`config.mk`:
```
export PLATFORM = ihp-sg13g2
export DESIGN_NAME = divisor_frequencia
export DESIGN_NICKNAME = d
export VERILOG_FILES = /design/src/rtl/divisor_frequencia.sv
export SDC_FILE = /design/constraint.sdc
export NUM_CORES = 1
export LEC_CHECK = 0
export ABC_CLOCK_PERIOD_IN_PS = 3500
export BUFFER_PORTS_ARGS = -buffer_cell sg13g2_buf_2
export CAP_MARGIN = 30
export CORE_MARGIN = 20
export CORE_UTILIZATION = 63
export CTS_CLUSTER_DIAMETER = 150
export DETAILED_ROUTE_END_ITERATION = 16
export GPL_ROUTABILITY_DRIVEN = 0
export GPL_TIMING_DRIVEN = 0
export PLACE_DENSITY = 0.93
export SLEW_MARGIN = 20
export SYNTH_ARGS = -nofsm -noshare
export SYNTH_HDL_FRONTEND = slang
export SYNTH_SLANG_ARGS = --single-unit
export TNS_END_PERCENT = 30
```
`constraint.sdc`:
```
create_clock -name clk -period 3.5 [get_ports clk]
set_clock_uncertainty 0.15 [all_clocks]
set_input_delay 0.175 -clock clk [delete_from_list [all_inputs] [get_ports clk]]
set_output_delay 0.175 -clock clk [all_outputs]
set_load 0.005 [all_outputs]
```
`src/rtl/divisor_frequencia.sv`:
```
// divisor_frequencia
// Multi-channel programmable clock divider. Each channel counts enabled
// clk edges modulo its own divisor D and produces a one-cycle tick at every
// wrap (pulso) and a wave that is high for the upper half of the period (onda).
// Divisor writes to a running channel go to a shadow register and are only
// adopted at the next wrap, so a period is never cut short or stretched.
//
// Ports
//   clk       system clock, rising edge
//   rst_n     asynchronous active-low reset
//   habilita  per-channel enable; 0 parks the channel at c=0 with outputs low
//   carga     one-cycle strobe writing valor into channel sel
//   sel       target channel for carga; values >= CANAIS are ignored
//   valor     new divisor (0 and 1 are stored as 2)
//   pulso     per-channel tick, high in the c=0 cycle that follows a wrap
//   onda      per-channel wave, high while c >= floor(D/2)
//   pendente  per-channel flag: a shadow divisor is waiting for the next wrap

module divisor_frequencia #(
    parameter int                 CANAIS     = 2,
    parameter int                 LARGURA    = 26,
    parameter logic [LARGURA-1:0] DIV_PADRAO = 26'd50000000
) (
    input  logic                                      clk,
    input  logic                                      rst_n,
    input  logic [CANAIS-1:0]                         habilita,
    input  logic                                      carga,
    input  logic [$clog2(CANAIS > 1 ? CANAIS : 2)-1:0] sel,
    input  logic [LARGURA-1:0]                        valor,
    output logic [CANAIS-1:0]                         pulso,
    output logic [CANAIS-1:0]                         onda,
    output logic [CANAIS-1:0]                         pendente
);

    localparam int SEL_W = $clog2(CANAIS > 1 ? CANAIS : 2);

    logic [LARGURA-1:0] valor_clamp;

    assign valor_clamp = (valor < LARGURA'(2)) ? LARGURA'(2) : valor;

    for (genvar i = 0; i < CANAIS; i++) begin : g_canal
        logic [LARGURA-1:0] c;
        logic [LARGURA-1:0] d;
        logic [LARGURA-1:0] dp;
        logic               pend_r;
        logic               pulso_r;
        logic               onda_r;

        logic [LARGURA-1:0] c_n;
        logic [LARGURA-1:0] d_n;
        logic [LARGURA-1:0] dp_n;
        logic               pend_n;
        logic               pulso_n;
        logic               onda_n;
        logic               wrap;
        logic               load;

        // An out-of-range sel never equals any channel index, so such loads
        // simply land nowhere.
        assign load = carga && (sel == SEL_W'(i));
        assign wrap = (c == d - LARGURA'(1));

        always_comb begin
            c_n     = c;
            d_n     = d;
            dp_n    = dp;
            pend_n  = pend_r;
            pulso_n = 1'b0;
            onda_n  = 1'b0;
            if (habilita[i]) begin
                pulso_n = wrap;
                if (wrap) begin
                    c_n = '0;
                    if (pend_r) begin
                        d_n    = dp;
                        pend_n = 1'b0;
                    end
                end else begin
                    c_n = c + LARGURA'(1);
                end
                // A load on the wrap edge must not be consumed by that wrap:
                // it overrides the flag clear and waits for the next one.
                if (load) begin
                    dp_n   = valor_clamp;
                    pend_n = 1'b1;
                end
                // Decode from the next-state counter and divisor so the
                // registered outputs line up with c in the same cycle.
                onda_n = (c_n >= (d_n >> 1));
            end else begin
                c_n = '0;
                if (load) begin
                    d_n    = valor_clamp;
                    dp_n   = valor_clamp;
                    pend_n = 1'b0;
                end
            end
        end

        always_ff @(posedge clk or negedge rst_n) begin
            if (!rst_n) begin
                c       <= '0;
                d       <= DIV_PADRAO;
                dp      <= DIV_PADRAO;
                pend_r  <= 1'b0;
                pulso_r <= 1'b0;
                onda_r  <= 1'b0;
            end else begin
                c       <= c_n;
                d       <= d_n;
                dp      <= dp_n;
                pend_r  <= pend_n;
                pulso_r <= pulso_n;
                onda_r  <= onda_n;
            end
        end

        assign pulso[i]    = pulso_r;
        assign onda[i]     = onda_r;
        assign pendente[i] = pend_r;
    end

endmodule
```
==> results of run 1 <==
==> flip-flops by register name, summed over array words and instances, names as in the netlist <==
signal / flops
g_canal.onda_r: 2
g_canal.pulso_r: 2
g_canal.pend_r: 2
g_canal.d: 52
g_canal.dp: 52
g_canal.c: 52
==> metal layers <==
metal,vias up,wire (um),global-route usage
Metal5,-,223,0
Metal4,46,6850,0.0155
Metal1,5495,-,-
Metal3,1150,22300,0.212
Metal2,5643,23000,0.355
==> synth_stat cells (20+ instances only) <==
| master | number | area (sq um) |
|---|---|---|
| o21ai_1 | 126 | 1140 |
| nand2b_1 | 33 | 299 |
| buf_1 | 90 | 653 |
| nor4_1 | 31 | 337 |
| mux2_1 | 47 | 853 |
| nand4_1 | 38 | 414 |
| and2_1 | 20 | 181 |
| buf_2 | 27 | 245 |
| inv_1 | 92 | 501 |
| a221oi_1 | 47 | 682 |
| xnor2_1 | 69 | 1000 |
| dfrbpq_1 | 162 | 7940 |
| nand3_1 | 46 | 417 |
| nand2_1 | 99 | 719 |
| nor2b_1 | 26 | 236 |
| xor2_1 | 46 | 668 |
| a21oi_1 | 57 | 517 |
| nor2_1 | 161 | 1170 |
| a22oi_1 | 27 | 293 |
| nor3_1 | 51 | 463 |
==> worst min-delay path, cell delays in order <==
cell and delay [ns]:
buf_2 0.06, nand2b_1 0.05, buf_1 0.12, mux2_1 0.11
==> cells in the final DEF (no fill, tap or decap), types with 2 or more instances in the layout <==
cell type and instances:
mux2_1 47, and2_1 20, a22oi_1 27, nor2_1 160
or3_1 10, and4_1 13, a21oi_1 56, nand3_1 46
nor2b_1 26, dfrbpq_1 162, buf_2 70, nand4_1 38
nand2_1 98, nor2_2 2, inv_1 94, nor3_1 50
nor4_2 9, xor2_1 46, buf_16 17, nand2_2 2
a221oi_1 47, nor3_2 4, or4_1 14, o21ai_1 126
xnor2_1 69, and3_1 18, buf_4 19, dlygate4sd3_1 27
nand3b_1 9, a21o_1 14, or2_1 17, buf_8 38
nand2b_1 32, buf_1 185, nor4_1 30
==> timing repair <==
action / CTS / global route
setup buffers: 5 / 5
hold buffers: 27 / 0
pin swaps: 2 / 6
hold endpoints to repair: 99 / 0
endpoints found under the setup margin: 12 / 42
resized for setup: 0 / 14
==> final cells by class <==
| class | count | area (sq um) |
|---|---|---|
| Clock inverter | 2 | 10.9 |
| Sequential cell | 162 | 7940 |
| Inverter | 92 | 501 |
| Buffer | 141 | 1320 |
| Timing Repair Buffer | 166 | 1530 |
| Fill cell | 1245 | 8340 |
| Clock buffer | 49 | 1500 |
| Multi-Input combinational cell | 1035 | 10900 |
==> power by group through the flow <==
stage          registers [uW]  clock network, uW  logic (uW)
2_1_floorplan            2770                  0         571
3_3_place_gp             2800                  0         734
3_5_place_dp             2790                  0         803
4_1_cts                  2780               2000         849
5_1_grt                  2790               2080         943
6_report                 2780               2020         885
==> stage by stage <==
stage               utilization  cells
finish                    0.740   1647
detailed placement        0.675   1559
global route              0.740   1647
floorplan                     -   1430
CTS                       0.737   1642
global placement          0.654   1466
==> cells by family (layout without fill, tap and decap cells) <==
logic type             after synthesis  after routing  share of synthesized area
flip-flops                         162            162                      0.385
multiplexers                        47             47                     0.0413
AO/OA/AOI/OAI                      271            271                      0.136
XOR/XNOR                           115            115                     0.0809
buffers and inverters              233            450                     0.0884
AND/OR/NAND/NOR                    602            602                      0.268
==> path summary, 6_finish.rpt <==
check / end / cells past startpoint / from
hold reg to reg: g_canal[0].dp[20] / 2 / g_canal[0].dp[20]
min in group asynchronous: g_canal[1].c[5] / 2 / rst_n
max in group asynchronous: g_canal[0].dp[1] / 5 / rst_n
setup / recovery: g_canal[1].d[23] / 17 / g_canal[1].d[12]
hold / removal: g_canal[0].dp[1] / 4 / carga
setup reg to reg: g_canal[1].d[23] / 17 / g_canal[1].d[12]
==> flow_summary.ini, run 1 <==
[synth]
syn_area_sq_mm = 0.0206
yosysWarnings = 1
synth-seq-cells = 162
yosysSeqAreaShare = 0.385
syn_nets = 1462
ys.flop_type = dfrbpq_1
netlist_instances = 1430
synth_cell_types = 37
synth_area_per_cell_sq_um = 14.4

[power_and_ir_drop]
power.switching_uw = 1270
pwr-share-comb = 0.156
power.leakage_uw = 0.718
swShare = 0.224
p_clk_frac = 0.355
power_uw = 5690
power-per-cell-area_mw_per_mm2 = 240
p_seq_frac = 0.489
vdd_drop_max_mv = 9.53
p_int_uw = 4410

[floorplan]
dieHeight_um = 221
die_w_um = 221
ios = 38
rows = 47
taps = 0
initial_core_util = 0.644
design.core.area_sq_mm = 0.0321
die_area_sq_mm = 0.0488

[place]
dpl_cell_area_sq_mm = 0.0216
dpl_worst_slack_ns = 0.0232
hpwl_mm = 36.2
numPortBuffers = 36

[clock_tree]
cts_tree = done
cts_buffer_depth = 3
cts.clk_slew.worst_paths_ns = 0.03
cts.sinks = 162
cts_buffers = 49
root_buffer = buf_8
insertion_delay_ns = 0.37
cts_max_level = 5

[timing]
relSlewSlack = 0.817
tightest_slew_ns = 0.459
fmax_mhz = 295
finalSetupViolCount = 0
fanout_violations = 1
rsz0062_at_grt = true
maxSlewViolCount = 0
fin_hold_ws_ns = 0.0685
period_share = 0.970
finalCriticalPeriod_ns = 3.39
setup_slack_ns = 0.106
fin_setup_tns_ns = 0
hold_viol_final = 0

[grt]
grt_max_degree = 17
grt_use_total = 0.141
overflow = 0
grt_pass1_wl_mm = 80.5
antenna_found_initial = 0
grt_pass1_vias = 11400

[critical_path]
worstSetupEndpointType = flop
ff2ff_setup_slack_ns = 0.11
crit_type = reg -> reg
cp_max_fo = 8
cpMostUsedCell = buf_1
worst_path_largest_cell_delay_ns = 0.24
cp.required_ns = 3.56
start_kind = flop
crit_arrival_ns = 3.46
cp_top_family = simple AND/OR/NAND/NOR gates
slowest_stage = nor3_1
crit_buf_inv = 8
path_cells = buf_1 -> buf_1 -> nand2_2 -> nor3_1 -> nand4_1 -> xnor2_1 -> nor4_2 -> nand4_1 -> buf_2 -> buf_1 -> buf_2 -> buf_1 -> nor3_2 -> nor2_2 -> buf_2 -> buf_1 -> a221oi_1

[route]
route.detailed.drc = 0
antenna_left = 0
routed_wl_mm = 52.4
first_pass_iters = 5
initialDrtViolationCount = 1271
wire_per_inst_um = 31.8
viasPerCell = 7.49
via_count = 12300

[status]
violations = fanout limit
outcome = finished, violations left

[cells_and_area]
nets = 1679
fin_area_sq_mm = 0.0237
area_delta_synth_final_pct = 15.0
antenna_cells = 0
post_route_cells_drive_above_1_share = 0.101

[job]
max_cap_violations = 0

[hold_path]
worstHoldPathType = in -> reg
Note: power is estimated with default switching activity, not from simulation.
==> run 2: changes to the inputs <==
Settings changed: ABC_CLOCK_PERIOD_IN_PS 3500 to 2900, CORE_UTILIZATION 63 to 57, PLACE_DENSITY 0.93 to 0.89.
Clock period 3.5 ns to 2.9 ns, I/O delays scaled along.
==> run 2 against run 1 <==
Compared with the run above: the flow finishes with violations (fanout limit, setup timing); die area increased by 8.6%; design area up 5.6%; global-route usage decreased by 0.68 points; register-to-register slack got worse by 0.55 ns; combinational power is 33% higher; non-clock buffer count increased by 92; sequential share of layout area is 1.7 points lower; largest cell class unchanged.
==> flow_summary.ini, run 2 (synthesized netlist as in run 1, its figures left out) <==
[route]
viasPerCell = 7.81
dr_wl_metal3_mm = 24.5
route.detailed.drc = 0
wire_per_inst_um = 36.2
antenna_left = 0
dr_wl_metal4_mm = 12.4
routed_wl_mm = 62.9
wl_metal2_mm = 25.2
first_pass_iters = 5
initialDrtViolationCount = 1821
via_count = 13600

[hold_path]
min_path_cells = 4
holdPathEnd = g_canal[1].dp[10]
worstHoldPathType = in -> reg
worstHoldStart = carga

[timing]
hold_viol_final = 0
fmax_mhz = 299
relSlewSlack = 0.828
fanout_violations = 1
maxSlewViolCount = 0
tightest_slew_ns = 0.430
finalCriticalPeriod_ns = 3.35
period_share = 1.15
fin_setup_tns_ns = -13.04
finalSetupViolCount = 80
rsz0062_at_grt = true
setup_slack_ns = -0.447

[floorplan]
die_area_sq_mm = 0.0530
ios = 38
initial_core_util = 0.586
rows = 49
taps = 0
design.core.area_sq_mm = 0.0352
dieHeight_um = 230
die_w_um = 230

[clock_tree]
cts.sinks = 162
cts_tree = done
cts_buffers = 49
cts_max_level = 5
insertion_delay_ns = 0.39
root_buffer = buf_8
cts_buffer_depth = 3
cts.clk_slew.worst_paths_ns = 0.03

[place]
placedCellCount = 1560
hpwl_mm = 36.5
numPortBuffers = 36
dpl_worst_slack_ns = -0.554
dpl_cell_area_sq_mm = 0.0216

[critical_path]
crit_type = reg -> reg
r2r_end = g_canal[0].onda_r
r2r-start = g_canal[0].d[12]
ff2ff_setup_slack_ns = -0.45
cp.required_ns = 3.00
cp_max_fo = 7
worstSetupEndpointType = flop
start_kind = flop
crit_arrival_ns = 3.45
rr_worst_depth = 19

[cells_and_area]
final_cell_count_no_fill = 1739
fin_area_sq_mm = 0.0250
post_route_cells_drive_above_1_share = 0.127
area_delta_synth_final_pct = 21.4
antenna_cells = 0
fin_util = 0.711
final_common_cell = buf_1
reg.largest.list = g_canal.c (52), g_canal.d (52), g_canal.dp (52)
final_cell_mix = buf_1, nor2_1, dfrbpq_1, o21ai_1, nand2_1
nets = 1771

[grt]
grt_pass1_wl_mm = 82.8
grt_use_total = 0.135
antenna_found_initial = 0
grt_pass1_vias = 11900
grt_max_degree = 17
overflow = 0

[power_and_ir_drop]
vdd_drop_max_mv = 5.30
power.leakage_uw = 0.866
power-per-cell-area_mw_per_mm2 = 280

[job]
max_cap_violations = 0

[status]
outcome = finished, violations left
violations = fanout limit, setup timing
run 2: cell types whose count changed in the layout (fill, tap and decap cells not counted), moves of 4 or more:
cell | previous run | this run
dfrbpq_1 | 162 | 158
nor3_1 | 50 | 46
buf_1 | 185 | 247
nor4_2 | 9 | 18
buf_16 | 17 | 22
a21oi_2 | 1 | 5
a21oi_1 | 56 | 52
nor3_2 | 4 | 8
nor4_1 | 30 | 21
dfrbpq_2 | 0 | 4
buf_8 | 38 | 54
buf_2 | 70 | 77
run 2: cell type report:
type	count	area [sq um]
Multi-Input combinational cell	1035	11100
Inverter	92	501
Clock inverter	2	10.9
Fill cell	1369	10200
Sequential cell	162	7940
Clock buffer	49	1500
Timing Repair Buffer	266	2630
Buffer	133	1370
run 2: stage by stage:
stage / hold slack [ns] / total power, uW
3_3_place_gp: 0.123 / 4270
4_1_cts: 0.0244 / 6800
3_5_place_dp: 0.129 / 4340
5_1_grt: 0.0289 / 7160
6_report: 0.0729 / 7000
2_1_floorplan: 0.0763 / 4030
run 2: report_power, final:
group          internal [uW]  switching (uW)
Combinational            456             721
Clock                   1640             810
Sequential              3260             111
run 2: worst max path at each step:
stage,slack [ns],start,end
6_report,-0.45,g_canal[0].d[12],g_canal[0].onda_r
5_1_grt,-0.54,g_canal[0].d[12],g_canal[0].onda_r
2_1_floorplan,0.41,g_canal[0].d[1],g_canal[0].onda_r
3_3_place_gp,-0.06,g_canal[1].d[11],g_canal[1].onda_r
4_1_cts,-0.08,g_canal[0].c[1],g_canal[0].onda_r
3_5_place_dp,-0.55,g_canal[0].d[1],g_canal[0].d[3]
run 2: layer usage:
layer | vias up | track usage | part of all wire
Metal4 | 145 | 0.0283 | 0.20
Metal2 | 6119 | 0.323 | 0.40
Metal5 | - | 0.00219 | 0.014
Metal1 | 5678 | - | -
Metal3 | 1638 | 0.200 | 0.39
run 2: timing repair:
action,CTS,global route
pin swaps,36,46
gates cloned,0,0
gates resized for setup,62,50
setup buffers,56,52
hold buffers,28,0
endpoints found under the setup margin,98,83
hold endpoints to repair,103,0
run 2: worst max-delay path, cell delays in order (launching register included):
cell and delay (ns):
dfrbpq_1 0.19, buf_2 0.14, nor2b_1 0.29, and3_1 0.18, buf_1 0.15, nand3_1 0.20
xor2_1 0.19, buf_1 0.13, buf_1 0.09, buf_1 0.08, buf_1 0.08, nand4_1 0.15
nor4_2 0.24, buf_1 0.12, a21o_1 0.10, nand4_1 0.13, nor4_2 0.24, a221oi_1 0.13
a21oi_1 0.12, or4_1 0.12
==> run 3: changes to the inputs <==
Settings changed: ABC_AREA set to 1, CORE_UTILIZATION 57 to 56, PLACE_DENSITY 0.89 to 0.88, SLEW_MARGIN 20 to 40.
==> run 3 against run 2 <==
Compared with the run above: the flow still finishes with violations (fanout limit, setup timing); critical path type unchanged; global-route usage grew 2.1 points; non-clock buffer count up 39; utilization grew 6.6 points; total power up 0.69%; largest power group unchanged; clock power rose by 4%; critical path depth increased by 20.
==> flow_summary.ini, run 3 <==
[grt]
grt_pass1_vias = 11900
overflow = 0
grt_use_total = 0.155
grt_pass1_wl_mm = 86.9
grt_max_degree = 17
antenna_found_initial = 0

[timing]
fmax_mhz = 215
finalCriticalPeriod_ns = 4.64
fin_hold_ws_ns = 0.0986
fin_setup_tns_ns = -86.64
period_share = 1.60
maxSlewViolCount = 0
setup_slack_ns = -1.74
tightest_slew_ns = 0.554
fanout_violations = 1
rsz0062_at_grt = true
relSlewSlack = 0.779
hold_viol_final = 0
finalSetupViolCount = 110

[synth]
syn_area_sq_mm = 0.0187
netlist_instances = 1394
synth-seq-cells = 162
ys.flop_type = dfrbpq_1
synthTopCellsByArea = dfrbpq_1, nand2_1, nor2_1
yosysWarnings = 1
synth_most_common_cell = nand2_1
yosysSeqAreaShare = 0.425
synth_area_per_cell_sq_um = 13.4
synth_cell_types = 34
yosysTopAreaCellShare = 0.425
synth_common_cells = nand2_1, nor2_1, inv_1
yosysTopAreaCell = dfrbpq_1
syn_nets = 1426

[clock_tree]
root_buffer = buf_8
cts.clk_slew.worst_paths_ns = 0.03
cts.sinks = 162
cts_buffers = 49
insertion_delay_ns = 0.39
cts_max_level = 5
cts_buffer_depth = 3
cts_tree = done

[status]
violations = fanout limit, setup timing
outcome = finished, violations left

[critical_path]
worst_path_largest_cell_delay_ns = 0.20
start_kind = flop
cp_max_fo = 7
crit_arrival_ns = 4.74
worstSetupEndpointType = flop
slowest_stage = dfrbpq_2
cp.required_ns = 3.00
rr_worst_depth = 39
crit_type = reg -> reg
cpMostUsedCell = nor2_2

[route]
dr_wl_metal3_mm = 24.5
route.detailed.drc = 0
via_count = 14300
initialDrtViolationCount = 2188
first_pass_iters = 7
viasPerCell = 7.83
wire_per_inst_um = 39.5
dr_wl_metal4_mm = 18.8
wl_metal2_mm = 27.5
antenna_left = 0
routed_wl_mm = 71.9

[cells_and_area]
post_route_cells_drive_above_1_share = 0.240
final_common_cell = buf_1
reg.largest.list = g_canal.c (52), g_canal.d (52), g_canal.dp (52)
nets = 1848
antenna_cells = 0
final_cell_mix = buf_1, nand2_1, dfrbpq_1, inv_1, nor2_1
area_delta_synth_final_pct = 34.9

[floorplan]
ios = 38
die_area_sq_mm = 0.0496
rows = 47
design.core.area_sq_mm = 0.0324
initial_core_util = 0.576
die_w_um = 223
taps = 0
dieHeight_um = 223

[job]
max_cap_violations = 0

[power_and_ir_drop]
power_uw = 7050
power.leakage_uw = 0.737
power-per-cell-area_mw_per_mm2 = 280
vdd_drop_max_mv = 11.9

[place]
numPortBuffers = 35
hpwl_mm = 31.7

[hold_path]
min_path_cells = 5
worstHoldPathType = in -> reg
run 3: cell count changes in the layout (fill, tap and decap cells not counted), sizes merged, moves of 32 or more:
cell,previous run,this run
a21o,14,53
a221oi,47,2
a22oi,27,61
buf,420,461
inv,94,191
mux2,47,4
nand2,100,263
nor2,162,207
nor3,54,22
xor2,46,4
run 3: worst max-delay path, delay by kind of cell (launching register included):
kind | cells | cell delay (ns)
AOI/OAI and AO/OA | 5 | 0.58
buffers and inverters | 12 | 1.28
DFF | 1 | 0.20
and+or+nand+nor | 22 | 2.30
run 3: kinds of logic (layout without fill, tap and decap cells):
group	after synthesis	in the layout	synth area share
simple gates	656	656	0.287
buf+inv	256	681	0.0914
compound gates	247	247	0.139
flops	162	162	0.425
xor+xnor	69	69	0.0536
mux	4	4	0.00389
run 3: repair_timing:
action | 4_1_cts | 5_1_grt
hold endpoints to repair | 102 | 0
gates cloned | 0 | 0
resized for setup | 180 | 141
setup endpoints to repair | 110 | 110
hold buffers | 29 | 0
pin swaps | 81 | 91
setup buffers | 174 | 105
run 3: final cells by class:
class | count | area, sq um
Clock inverter | 2 | 10.9
Multi-Input combinational cell | 976 | 9680
Buffer | 67 | 911
Clock buffer | 52 | 1530
Sequential cell | 162 | 7960
Timing Repair Buffer | 371 | 3980
Fill cell | 976 | 7220
Inverter | 189 | 1110
run 3: final timing paths:
path / from / to / slack [ns]
min reg2reg: g_canal[1].dp[1] / g_canal[1].dp[1] / 0.17
min in group asynchronous: rst_n / g_canal[1].dp[13] / 0.25
max in group asynchronous: rst_n / g_canal[1].c[19] / 1.62
max: g_canal[0].d[0] / g_canal[0].onda_r / -1.74
min: carga / g_canal[0].pend_r / 0.1
max reg2reg: g_canal[0].d[0] / g_canal[0].onda_r / -1.74
run 3: report_power, final:
part | switching, uW | internal (uW)
registers | 138 | 3280
logic | 702 | 387
clock network | 890 | 1650
total | 1730 | 5320
run 3: per-layer routing:
| metal | share of wire | track usage |
|---|---|---|
| Metal5 | 0.015 | 0.000569 |
| Metal2 | 0.38 | 0.389 |
| Metal3 | 0.34 | 0.200 |
| Metal4 | 0.26 | 0.0596 |
run 3: per-stage QoR:
step	setup WS (ns)	area [sq um]	std cells	util
2_1_floorplan	-0.518	18800	1394	-
3_3_place_gp	-1.27	19100	1429	0.589
3_5_place_dp	-1.98	19600	1503	0.606
4_1_cts	-1.02	24000	1751	0.742
5_1_grt	-1.79	25200	1819	0.777
6_report	-1.74	25200	1819	0.777
